$ cat src/rtl/icache_ctrl.sv
// Direct-mapped instruction cache with a line-refill FSM for the IF stage.
// Lookup is combinational; misses fill a whole line, offset 0 first, over a ready-based read port.
module icache_ctrl #(
  parameter int IDX_BITS = 4,
  parameter int OFF_BITS = 2
) (
  input  logic        clk,
  input  logic        rst_n,
  input  logic        fetch_en,
  input  logic [15:0] pc,
  input  logic        inv,
  output logic [15:0] instr,
  output logic        i_hit,
  output logic        mem_re,
  output logic [15:0] mem_addr,
  input  logic [15:0] mem_rdata,
  input  logic        mem_rdy
);

  localparam int TAG_BITS  = 16 - IDX_BITS - OFF_BITS;
  localparam int LINE_BITS = TAG_BITS + IDX_BITS;
  localparam int LINES     = 1 << IDX_BITS;
  localparam int WORDS     = 1 << OFF_BITS;

  typedef enum logic {IDLE, FILL} state_t;

  state_t                 state, state_nxt;
  logic [LINES-1:0]       valid;
  logic [TAG_BITS-1:0]    tag_mem  [LINES];
  logic [15:0]            data_mem [LINES*WORDS];
  logic [LINE_BITS-1:0]   fill_line;
  logic [OFF_BITS-1:0]    beat;

  logic [TAG_BITS-1:0]    pc_tag, fill_tag;
  logic [IDX_BITS-1:0]    pc_idx, fill_idx;
  logic [OFF_BITS-1:0]    pc_off;
  logic                   lookup_hit, miss, beat_done, last_beat;

  assign pc_tag   = pc[15 -: TAG_BITS];
  assign pc_idx   = pc[OFF_BITS +: IDX_BITS];
  assign pc_off   = pc[OFF_BITS-1:0];
  assign fill_tag = fill_line[LINE_BITS-1 -: TAG_BITS];
  assign fill_idx = fill_line[IDX_BITS-1:0];

  assign lookup_hit = valid[pc_idx] && (tag_mem[pc_idx] == pc_tag);
  // inv outranks miss detection, so an invalidating cycle never starts a fill.
  assign miss       = fetch_en && (state == IDLE) && !lookup_hit && !inv;
  assign beat_done  = (state == FILL) && mem_rdy && !inv;
  assign last_beat  = (beat == '1);

  // NOTE: sequential state uses non-blocking (<=) so every register samples pre-edge values.
  always_ff @(posedge clk or negedge rst_n) begin
    if (!rst_n) state <= IDLE;
    else        state <= state_nxt;
  end

  // NOTE: every always_comb output gets a default first, otherwise a latch is inferred.
  always_comb begin
    state_nxt = state;
    case (state)
      IDLE: if (miss) state_nxt = FILL;
      FILL: if (inv || (beat_done && last_beat)) state_nxt = IDLE;
      default: state_nxt = IDLE;
    endcase
  end

  // Memory-side outputs come from registers only; no combinational path from pc.
  always_comb begin
    mem_re   = (state == FILL);
    mem_addr = {fill_line, beat};
    i_hit    = fetch_en && (state == IDLE) && lookup_hit;
    instr    = i_hit ? data_mem[{pc_idx, pc_off}] : 16'h0000;
  end

  // Valid is cleared on fill entry so a half-written line can never hit.
  always_ff @(posedge clk or negedge rst_n) begin
    if (!rst_n) begin
      valid     <= '0;
      fill_line <= '0;
      beat      <= '0;
    end else begin
      if (inv)                         valid           <= '0;
      else if (miss)                   valid[pc_idx]   <= 1'b0;
      else if (beat_done && last_beat) valid[fill_idx] <= 1'b1;

      // beat holds on the last beat so mem_addr keeps its final value in IDLE.
      if (miss) begin
        fill_line <= {pc_tag, pc_idx};
        beat      <= '0;
      end else if (beat_done && !last_beat) begin
        beat <= beat + OFF_BITS'(1);
      end
    end
  end

  // NOTE: tag/data arrays are deliberately not reset; valid bits alone gate their use.
  always_ff @(posedge clk) begin
    if (beat_done)              data_mem[{fill_idx, beat}] <= mem_rdata;
    if (beat_done && last_beat) tag_mem[fill_idx]          <= fill_tag;
  end

endmodule

$ cat config.mk
export PLATFORM = ihp-sg13g2
export DESIGN_NAME = icache_ctrl
export DESIGN_NICKNAME = d
export VERILOG_FILES = /design/src/rtl/icache_ctrl.sv
export SDC_FILE = /design/constraint.sdc
export NUM_CORES = 1
export LEC_CHECK = 0
export BUFFER_PORTS_ARGS = -buffer_cell sg13g2_buf_2
export CORE_MARGIN = 20
export CORE_UTILIZATION = 25
export CTS_CLUSTER_SIZE = 5
export DETAILED_ROUTE_END_ITERATION = 12
export GPL_ROUTABILITY_DRIVEN = 0
export GPL_TIMING_DRIVEN = 0
export HOLD_SLACK_MARGIN = 0.06
export PLACE_DENSITY = 0.38
export SLEW_MARGIN = 5
export SYNTH_ARGS = -nofsm -noshare
export SYNTH_HDL_FRONTEND = slang
export SYNTH_SLANG_ARGS = --single-unit
$ cat constraint.sdc
create_clock -name clk -period 1.95 [get_ports clk]
set_input_delay 0.0975 -clock clk [delete_from_list [all_inputs] [get_ports clk]]
set_output_delay 0.0975 -clock clk [all_outputs]
set_load 0.05 [all_outputs]
Word level (Yosys, flattened, before mapping)
Memory sizes are Yosys's and may differ from the RTL's.
Index checks and enable logic that the tools add are counted.

storage, ports and cells
  flip-flop bits (word level) = 33
  memory bits (writable) = 1184
  input port bits = 37
  output and inout port bits = 34
  word-level logic and storage cells = 53
  memories kept = 2

cells by class
  add/subtract/negate cells = 1
  magnitude comparators = 4
  equality and inequality tests = 2
  mux-type cells = 19
  bitwise logic cells = 4
  reductions and logical operators = 17

memory list
  name      words  bits a word  read ports  clocked after memory_dff  write ports  RTL line  source
  data_mem  64     16           1           0                         1            30        logic [15:0] data_mem [LINES*WORDS];
  tag_mem   16     10           1           0                         1            29        logic [TAG_BITS-1:0] tag_mem [LINES];

operator list
  cell                                                                                 number
  16-bit two-way mux                                                                   4
  16-bit AND                                                                           1
  16-bit NOT                                                                           1
  16-bit bitwise OR                                                                    1
  1-bit logical AND                                                                    11
  10-bit == test                                                                       1
  4-bit by 5-bit less-than comparator with 1-bit output, second input constant         2
  1-bit two-way mux                                                                    9
  1-bit demux with 4-bit select                                                        2
  4-bit by 1-bit greater-or-equal comparator with 1-bit output, second input constant  2
  1-bit binary-select mux with 4-bit select                                            1
  2-bit two-way mux                                                                    2
  1-bit logical NOT                                                                    3
  3-bit nonzero test                                                                   1
  2-bit by 1-bit adder with 2-bit output, second input constant                        1
  2-bit == test, second input constant                                                 1
  1-bit case mux with 2 select lines                                                   1
  2-bit nonzero test                                                                   1
  1-bit logical OR                                                                     1
  1-bit NOT                                                                            1

Depth between registers and ports, before layout
Gate-level depths: netlist (run 1).

  word-level depth = 8
  gate-level depth with buffers = 14
  depth with buffers taken out = 8

Worst setup path before layout (run 1)
No wires, ideal clock.

  kind = in2out
  from = input pc[2]
  to = output instr[0]
  data arrival time = 1663 ps
  data required time = 1852 ps
  setup slack = 189 ps
  stages on the path = 12
  path buffers = 4
  cell sequence = buf_16 -> buf_16 -> mux2_1 -> mux4_1 -> xor2_1 -> nor4_2 -> a22oi_1 -> or4_1 -> buf_4 -> nand2b_2 -> buf_8 -> a21oi_1

on the way
  longest elaborated chain between the ends = 5
  elaborated cells on any way between the ends = 8
  those cells by class = eq/ne (1); mux (3); reduce/logical (2); memory (2)

ends and longest elaborated chain
  element                                                                                 RTL line  source
  start, declared                                                                         10        input logic [15:0] pc,
  memory 16 x 10 bit / 1-bit binary-select mux with 4-bit select (equally long branches)  -
  10-bit == test / 1-bit two-way mux (equally long branches)                              45        assign lookup_hit = valid[pc_idx] && (tag_mem[pc_idx] == pc_tag);
  1-bit logical AND                                                                       45
  1-bit logical AND                                                                       71        i_hit = fetch_en && (state == IDLE) && lookup_hit;
  16-bit two-way mux (*)                                                                  72        instr = i_hit ? data_mem[{pc_idx, pc_off}] : 16'h0000;
  end, declared                                                                           12        output logic [15:0] instr,

Every way passes the cells marked *; elsewhere a longest branch is shown, timed or not. The select of a mux whose other input is x is not followed.

Worst setup path after layout (run 1)
  from = input pc[3]
  to = register fill_line[1]

on the way
  longest elaborated chain between the ends = 6
  elaborated cells on any way between the ends = 8
  those cells by class = eq/ne (1); mux (2); reduce/logical (4); memory (1)

ends and longest elaborated chain
  element                                                                                 RTL line  source
  memory 16 x 10 bit / 1-bit binary-select mux with 4-bit select (equally long branches)  -
  10-bit == test / 1-bit two-way mux (equally long branches)                              45
  1-bit logical AND                                                                       45
  1-bit logical NOT                                                                       47        assign miss = fetch_en && (state == IDLE) && !lookup_hit && !inv;
  1-bit logical AND (2 in a row)                                                          47
  end signal, assigned                                                                    88        fill_line <= {pc_tag, pc_idx};
  end, declared                                                                           31        logic [LINE_BITS-1:0] fill_line;

Several ways; a longest one is shown, not always the timed one. The select of a mux whose other input is x is not followed.
A chain may end at the register's enable or synchronous reset.

==> impl_metrics.toml, run 1 <==
[clock_network]
cts_tree = "built"
cts_inserted_buffers = 325
cts_sinks = 1217
root_buffer = "buf_16"
clock_latency_ns = 0.46
cts.htree.levels = 6
clkTransAtPathRegs_ns = 0.02
clk_path_buf_depth = 4

[worst_setup_path]
slowest_delay_ns = 0.30
crit_path_frequent_cell = "buf_8"
worstPathMaxFanout = 8
worstPathArrival_ns = 3.30
regToRegStartpoint = "tag_mem[10][5]"
r2r_slack_ns = -0.87
end_kind = "register"
crit_buf_inv = 20
required_ns = 2.28
startpoint_type = "input pin"
r2r_end = "fill_line[1]"
reg2regPathDepth = 23
critical_path_class = "input pin to register"
critPathTopFamily = "buffers and inverters"
cp_slowest_cell = "or4_1"

[hold_path]
hp-class = "input pin to register"
hold_end = "data_mem[17][4]"
worstHoldStart = "mem_rdata[4]"
hold_depth = 3

[final_layout]
final_nets = 5604
post-route-util = 0.325
seqCellArea_sq_um = 59600
area_growth_pct = 29.2
multi_input_area_sq_um = 37900
fill_cells = 25200
final_layout_size_suffix_gt1_frac = 0.161

[outcome]
outcome = "complete, but fails checks"
violations = "fanout limit, setup timing"

[floorplan]
die_w_um = 678
fp-row-count = 168
initial_utilization = 0.251
nWellTaps = 0
core-area_sq_um = 405000
ioPinCount = 71
die_y_um = 678
dieArea_sq_um = 460000

[synth]
synth_top_area_frac = 0.586
ys_seq_area_frac = 0.586
ys.flop_type = "dfrbpq_1"
synth.ff_latch_count = 1217
yosys-top-cells-count = "mux2_1, dfrbpq_1, mux4_1"
synth_top_cell_by_area = "dfrbpq_1"
yosysMostFrequentCell = "mux2_1"
avgSynthCellArea_sq_um = 28.2
synth_area_sq_um = 102000
ys_top_cells_by_area = "dfrbpq_1, mux2_1, mux4_1"
synth_cells = 3609
synth_cell_types = 37
yosys_warnings = 1

[sta]
rsz0062_at_grt = "true"
maxSlewViolCount = 0
worst_slew_pin_slew_ns = 0.865
tns_ns = -47.03
skew_ns = 0.0133
fanout_violations = 1
setup_ws_ns = -1.02
finalCriticalPeriod_ns = 2.97
clock.fmax_mhz = 336
setup-violations-final = 50
period_share = 1.52
hold_viol_final = 0
max_slew_margin = 0.655

[global_route]
grt.overflow.total = 0
grt_max_degree = 17
grt_pass1_vias = 37500
antenna_found_initial = 9
grt_usage = 0.0954
grt_pass1_wl_um = 445000

[routing]
routed_via_density = 6.34
ant_nets = 0
wl_per_cell_um = 62.4
dr.pass1.iters = 5
drt-initial-drc-count = 2008
totalWireLength_um = 348000
drc_errors = 0
vias = 35400

[power]
p_per_area_nw_per_um2 = 585
power_mw = 76.9
p_leak_nw = 18100
peakVddDrop_mv = 9.63

[flow_run]
cap_violations = 0

[place]
pre_cts_ws_ns = -2.81
place.port_buffers = 46
dpl.hpwl_um = 270000
flip-flops by register name, summed over array words and instances, names as in the netlist:
signal and cells:
mem_re 1, valid 16, tag_mem 160, beat 2, data_mem 1024, fill_line 14
worst reg2reg max path: stages, from the launching register on:
cell      delay (ns)
dfrbpq_1        0.17
mux2_1          0.13
mux4_1          0.22
mux2_1          0.14
xnor2_1         0.19
nand3_1         0.26
or4_1           0.30
buf_1           0.11
buf_8           0.08
buf_8           0.07
buf_8           0.07
buf_8           0.07
buf_8           0.07
buf_8           0.07
buf_8           0.07
buf_8           0.07
buf_8           0.07
buf_8           0.07
buf_8           0.07
nand2_2         0.04
buf_8           0.08
buf_1           0.09
buf_8           0.08
mux2_1          0.15
layout make-up:
type                    instances  share of cell area
inverters                       6            0.000262
tie cells                    1184              0.0653
diodes                          2           0.0000828
clock buffers                 338               0.116
plain buffers                 418              0.0348
repair buffers                453              0.0419
multi-input cells            1962               0.288
flip-flops and latches       1217               0.453
worst max-delay path by stage:
stage,startpoint,end,depth (start not counted),slack [ns]
floorplan,pc[2],instr[0],12,0.19
global placement,pc[1],instr[0],9,-1.46
detailed placement,pc[1],instr[4],13,-2.81
CTS,tag_mem[11][5],instr[13],13,-1.08
global route,tag_mem[11][5],instr[13],12,-1.15
finish,pc[3],fill_line[1],27,-1.02
timing repair:
action,CTS,global route
gates resized for setup,340,96
endpoints found under the hold margin,58,0
setup buffers,42,8
pin swaps,23,10
hold buffers,44,0
endpoints found under the setup margin,761,696
per-stage QoR:
| stage | hold WS (ns) | cells | instance area [sq um] |
|---|---|---|---|
| after floorplan | 0.195 | 4792 | 110000 |
| after global placement | 0.306 | 4838 | 111000 |
| after detailed placement | 0.306 | 5158 | 113000 |
| after CTS | 0.0832 | 5579 | 131000 |
| after global routing | 0.0914 | 5578 | 132000 |
| final | 0.285 | 5580 | 132000 |
power by group:
part           internal (mW)  switching [mW]  total, mW
registers               36.2           0.586       36.8
clock network           25.1            10.4       35.6
logic                   2.13            2.40       4.53
total                   63.5            13.4       76.9
kinds of logic (layout without fill, tap and decap cells):
family | after synthesis | count (layout) | share of synthesized area
muxes | 1540 | 1540 | 0.330
DFF | 1217 | 1217 | 0.586
buffers and inverters | 429 | 1215 | 0.0435
and+or+nand+nor | 224 | 224 | 0.0190
AOI/OAI and AO/OA | 184 | 184 | 0.0194
xor gates and xnor gates | 14 | 14 | 0.00200
other | 1 | 1186 | 0.0000713
routing by layer:
layer	GRT usage	up-vias	wire length, um
Metal1	-	17500	-
Metal2	0.221	17400	178000
Metal3	0.163	539	163000
Metal4	0.00262	10	7490
Metal5	0	-	199
cell usage in the layout, fill, tap and decap left out, types with 10 or more instances in the layout:
cell and count:
nand3_1 21, nor2b_1 15, buf_8 74, mux4_1 286, mux2_1 1254, buf_4 180
o21ai_1 21, dfrbpq_1 1213, a22oi_1 131, tiehi 1184, nor2_2 13, nand2_1 26
buf_16 348, buf_2 247, nor3_1 10, a21oi_1 13, dlygate4sd3_1 44, nor2_1 75
buf_1 316, nand4_1 16, nand2b_1 15, a21oi_2 15
Note: power is estimated with default switching activity, not from simulation.
==> run 2: changes to the inputs <==
Settings changed: CORE_UTILIZATION 25 to 62, PLACE_DENSITY 0.38 to 0.82.
==> run 2 against run 1 <==
  * The flow still finishes with violations (fanout limit, setup timing)
  * Combinational power fell by 4.6%
  * Critical path depth fell by 10
  * Non-clock buffer count fell by 45
  * Register-to-register slack improved by 0.74 ns
  * Flip-flop and latch count did not move
  * Global-route usage rose by 8.3 points
  * Clock skew fell by 0.0054 ns
  * Largest power group unchanged
  * Highest routed layer unchanged
==> impl_metrics.toml, run 2 (same netlist as run 1, synthesis figures left out) <==
[place]
dp_cells = 5157
place.port_buffers = 46
dpl.hpwl_um = 209000

[sta]
maxSlewViolCount = 0
worst_slew_pin_slew_ns = 0.712
setup_ws_ns = -0.695
max_slew_margin = 0.716
period_share = 1.36
setup-violations-final = 210
hold_viol_final = 0
clock.fmax_mhz = 378
skew_ns = 0.00790
finalCriticalPeriod_ns = 2.64
rsz0062_at_grt = "true"
fanout_violations = 1
tns_ns = -19.11

[global_route]
grt_usage = 0.178
grt_pass1_wl_um = 376000
antenna_found_initial = 2
grt_pass1_vias = 38300
grt_max_degree = 17
grt.overflow.total = 0

[clock_network]
clock_latency_ns = 0.42
cts_tree = "built"
cts_inserted_buffers = 325
cts.htree.levels = 6
clkTransAtPathRegs_ns = 0.02
cts_sinks = 1217
root_buffer = "buf_16"
clk_path_buf_depth = 4

[hold_path]
worstHoldStart = "pc[5]"
hp-class = "input pin to register"
hold_end = "fill_line[3]"
hold_depth = 5

[power]
swShare = 0.167
p_seq_frac = 0.484
pwr-share-clk = 0.459
power.internal_mw = 63.4
peakVddDrop_mv = 10.5
power_mw = 76.1
comb_power_share = 0.057
p_leak_nw = 3240
p_per_area_nw_per_um2 = 585
switchingPower_mw = 12.7

[worst_setup_path]
startpoint_type = "input pin"
crit_buf_inv = 10
worstPathMaxFanout = 8
cp_cell_sequence = "buf_8 > buf_16 > buf_2 > buf_8 > buf_2 > mux4_1 > mux2_1 > xnor2_1 > nand3_1 > or4_1 > buf_4 > nand2b_2 > buf_8 > buf_16 > buf_16 > nor2_2 > buf_8"
r2r_slack_ns = -0.13
worstPathArrival_ns = 2.55
crit_path_frequent_cell = "buf_8"
critPathTopFamily = "buffers and inverters"
regToRegStartpoint = "mem_re"
critical_path_class = "input pin to output port"
required_ns = 1.85
cp_slowest_cell = "or4_1"
slowest_delay_ns = 0.26
end_kind = "output port"
reg2regPathDepth = 10
r2r_end = "data_mem[63][3]"

[routing]
wl_per_cell_um = 50.4
routed_via_density = 7.03
ant_nets = 0
drc_errors = 0
vias = 38900
drt-initial-drc-count = 3353
wl_metal2_um = 133000
dr_wl_metal4_um = 30500
totalWireLength_um = 279000
metal3_length_um = 114000
dr.pass1.iters = 5

[floorplan]
die_y_um = 445
dieArea_sq_um = 198000
die_w_um = 445
core-area_sq_um = 162000
initial_utilization = 0.628
fp-row-count = 106
ioPinCount = 71
nWellTaps = 0

[final_layout]
layout_commonest_cell = "mux2_1"
fin_cells = 5533
seqCellArea_sq_um = 59600
final_cell_mix = "mux2_1, dfrbpq_1, tiehi"
regMostFlops = "data_mem"
area_growth_pct = 27.8
antenna_cells = 0
largest_reg_flops = 1024
fill_cells = 4983
largestRegisters = "data_mem: 1024 flops, tag_mem: 160 flops, valid: 16 flops"
multi_input_area_sq_um = 37900
final_nets = 5559
final_layout_size_suffix_gt1_frac = 0.157

[flow_run]
cap_violations = 0

[outcome]
outcome = "complete, but fails checks"
violations = "fanout limit, setup timing"
run 2: tightest hold or removal path: stages:
cell and delay [ns]:
buf_8 0.08, buf_8 0.08, buf_4 0.12, buf_4 0.13, mux2_1 0.12
run 2: layout make-up:
type                            count  share of cell area
Clock buffer                      338               0.118
Tie cell                         1184              0.0660
Timing Repair Buffer              404              0.0325
Inverter                            6            0.000251
Buffer                            422              0.0342
Sequential cell                  1217               0.458
Multi-Input combinational cell   1962               0.291
run 2: through the flow:
step | utilization | area (sq um) | setup WS [ns] | hold WS, ns
after global routing | 0.803 | 130000 | -0.747 | 0.163
after floorplan | - | 110000 | 0.189 | 0.195
after detailed placement | 0.698 | 113000 | -1.78 | 0.300
after global placement | 0.684 | 111000 | -0.757 | 0.297
final | 0.803 | 130000 | -0.695 | 0.253
after CTS | 0.802 | 130000 | -0.659 | 0.157
run 2: what timing repair did:
action | CTS | global route
pin swaps | 10 | 7
setup endpoints to repair | 440 | 582
hold buffers | 31 | 0
endpoints found under the hold margin | 55 | 0
setup buffers | 8 | 0
resized for setup | 280 | 30
run 2: how the worst max path moves through the flow:
stage | startpoint | to | slack [ns] | depth (start not counted)
2_1_floorplan | pc[2] | instr[0] | 0.19 | 12
3_3_place_gp | pc[1] | instr[2] | -0.76 | 10
3_5_place_dp | pc[5] | instr[5] | -1.78 | 16
4_1_cts | tag_mem[5][5] | instr[4] | -0.66 | 13
5_1_grt | tag_mem[13][5] | instr[4] | -0.75 | 13
6_report | pc[3] | instr[11] | -0.69 | 17
run 2: layer usage:
| metal | part of all wire | track usage |
|---|---|---|
| Metal5 | 0.0060 | 0.00285 |
| Metal4 | 0.11 | 0.0384 |
| Metal3 | 0.41 | 0.263 |
| Metal2 | 0.48 | 0.428 |
run 2: power groups by stage:
stage	clock network (mW)	registers, mW	logic [mW]
2_1_floorplan	0	36.9	2.73
3_3_place_gp	0	37.0	3.77
3_5_place_dp	0	37.0	4.07
4_1_cts	34.6	36.8	4.19
5_1_grt	35.7	36.9	4.52
6_report	34.9	36.9	4.32
==> run 3: changes to the inputs <==
Settings changed: PLACE_DENSITY 0.82 to 0.93, REMOVE_ABC_BUFFERS set to 1.
==> run 3 against run 2 <==
  * First-iteration DRC count up 130%
  * Worst setup slack got worse by 0.075 ns
  * Critical path depth decreased by 6
  * Total power up 2.8%
  * Core utilization decreased by 0.64 points
  * Die area did not move
  * Largest power group unchanged
  * Critical path type unchanged
  * Flip-flop and latch count stayed put
  * Via count grew 21%
  * Sequential share of layout area increased by 0.37 points
  * Final cell count decreased by 2.3%
  * The flow still finishes with violations (fanout limit, setup timing)
==> impl_metrics.toml, run 3 (same netlist as run 1, synthesis figures left out) <==
[sta]
setup_ws_ns = -0.770
fin_hold_ws_ns = 0.138
max_slew_margin = 0.764
period_share = 1.39
skew_ns = 0.0217
worst_slew_pin_slew_ns = 0.593
fanout_violations = 1
rsz0062_at_grt = "true"
finalCriticalPeriod_ns = 2.72
clock.fmax_mhz = 368
setup-violations-final = 478
hold_viol_final = 0
maxSlewViolCount = 0

[floorplan]
core-area_sq_um = 162000
ioPinCount = 71
dieArea_sq_um = 198000
initial_utilization = 0.628
die_w_um = 445
fp-row-count = 106
nWellTaps = 0
die_y_um = 445

[final_layout]
multi_input_area_sq_um = 38100
largestRegisters = "data_mem: 1024 flops, tag_mem: 160 flops, valid: 16 flops"
area_growth_pct = 26.8
regMostFlops = "data_mem"
seqCellArea_sq_um = 59600
largest_reg_flops = 1024
antenna_cells = 0
fill_cells = 4281
fin_area_sq_um = 129000
final_layout_size_suffix_gt1_frac = 0.147
final_nets = 5430
layout_commonest_cell = "mux2_1"
final_cell_mix = "mux2_1, dfrbpq_1, tiehi"

[global_route]
grt_busiest_layer = "Metal2"
grt_pass1_wl_um = 457000
antenna_found_initial = 2
grt.metal3_usage = 0.285
grt_usage = 0.217
use_metal2 = 0.513
grt.overflow.total = 0
grt_max_degree = 17
grtUsagemetal4 = 0.0966
grt_pass1_vias = 42700

[routing]
ant_nets = 0
routed_via_density = 8.72
dr_wl_metal4_um = 80800
wl_metal2_um = 152000
totalWireLength_um = 367000
metal3_length_um = 129000
wl_per_cell_um = 67.9
drt-initial-drc-count = 7723
vias = 47100
drc_errors = 0
dr.pass1.iters = 6

[power]
p_leak_nw = 3440
p_per_area_nw_per_um2 = 606
peakVddDrop_mv = 35.1

[clock_network]
clock_latency_ns = 0.45
cts_tree = "built"
cts_inserted_buffers = 325
clk_path_buf_depth = 4
root_buffer = "buf_16"
cts_sinks = 1217
cts.htree.levels = 6
clkTransAtPathRegs_ns = 0.02

[worst_setup_path]
critical_path_class = "input pin to output port"
crit_buf_inv = 6
worstPathMaxFanout = 8
startpoint_type = "input pin"
end_kind = "output port"
slowest_delay_ns = 0.43
crit_path_frequent_cell = "buf_2"
cp_slowest_cell = "nand4_1"
cp_cell_sequence = "buf_2 > buf_4 > buf_2 > buf_2 > buf_4 > mux4_1 > a22oi_1 > nand4_1 > nor3_2 > nor2_2 > buf_8"
critPathTopFamily = "buffers and inverters"
required_ns = 1.85
worstPathArrival_ns = 2.62

[place]
place_area_sq_um = 111000
place.port_buffers = 70
dpl.hpwl_um = 181000

[hold_path]
hp-class = "input pin to register"

[outcome]
violations = "fanout limit, setup timing"
outcome = "complete, but fails checks"

[flow_run]
cap_violations = 0
[run 3: changes by cell type in the layout (fill, tap and decap cells not counted), moves of 15 or more]
cell,previous run,this run
nor2_1,76,32
buf_1,310,340
nor2_2,12,56
dlygate4sd3_1,31,16
buf_4,134,102
buf_2,306,173
buf_8,39,64
[run 3: cell type report]
type                    count  area share
clock buffers             338       0.119
inverters                   6    0.000351
multi-input cells        1962       0.295
flip-flops and latches   1217       0.462
tie cells                1184      0.0666
repair buffers            697      0.0573
[run 3: per-layer routing]
layer,share of wire,vias to the layer above
Metal1,-,17000
Metal2,0.41,23100
Metal3,0.35,6330
Metal4,0.22,629
Metal5,0.016,-
[run 3: metrics by stage]
step           setup TNS [ns]  utilization  power [mW]  instances  worst slack, ns
5_1_grt                -35.63        0.796        78.7       5404           -0.734
2_1_floorplan         -100.72            -        39.1       4369           -0.281
6_report               -46.18        0.796        78.2       5404           -0.770
3_5_place_dp          -411.31        0.683        40.7       4991            -2.31
3_3_place_gp         -1127.58        0.658        41.1       4439            -5.79
4_1_cts               -134.98        0.788        76.0       5369           -0.563
[run 3: worst register-to-register path, stage by stage (launching register included)]
cell	delay [ns]
dfrbpq_2	0.26
inv_1	0.15
nor2_2	0.12
buf_1	0.12
nand3_1	0.17
buf_1	0.20
nor2_2	0.22
buf_2	0.30
buf_4	0.25
mux2_1	0.20
[run 3: where the power goes]
group          internal [mW]  switching (mW)
sequential              36.2            1.01
clock                   25.1            11.3
combinational           2.01            2.56
[run 3: path summary, 6_finish.rpt]
path / startpoint / endpoint / slack [ns] / cells after the start
worst max-delay path: pc[1] / instr[2] / -0.77 / 11
worst min-delay path: mem_rdata[13] / data_mem[10][13] / 0.14 / 3
worst max register to register: beat[0] / data_mem[11][15] / -0.19 / 9
worst min register to register: data_mem[18][6] / data_mem[18][6] / 0.32 / 1
max in group asynchronous: rst_n / fill_line[0] / 1.01 / 5
min in group asynchronous: rst_n / fill_line[9] / 0.43 / 3
[run 3: timing repair]
item | CTS | global route
resized for setup | 356 | 211
hold buffers | 16 | 0
gates cloned | 0 | 0
hold endpoints to repair | 25 | 0
setup buffers | 33 | 41
endpoints found under the setup margin | 1113 | 1080
pin swaps | 33 | 23
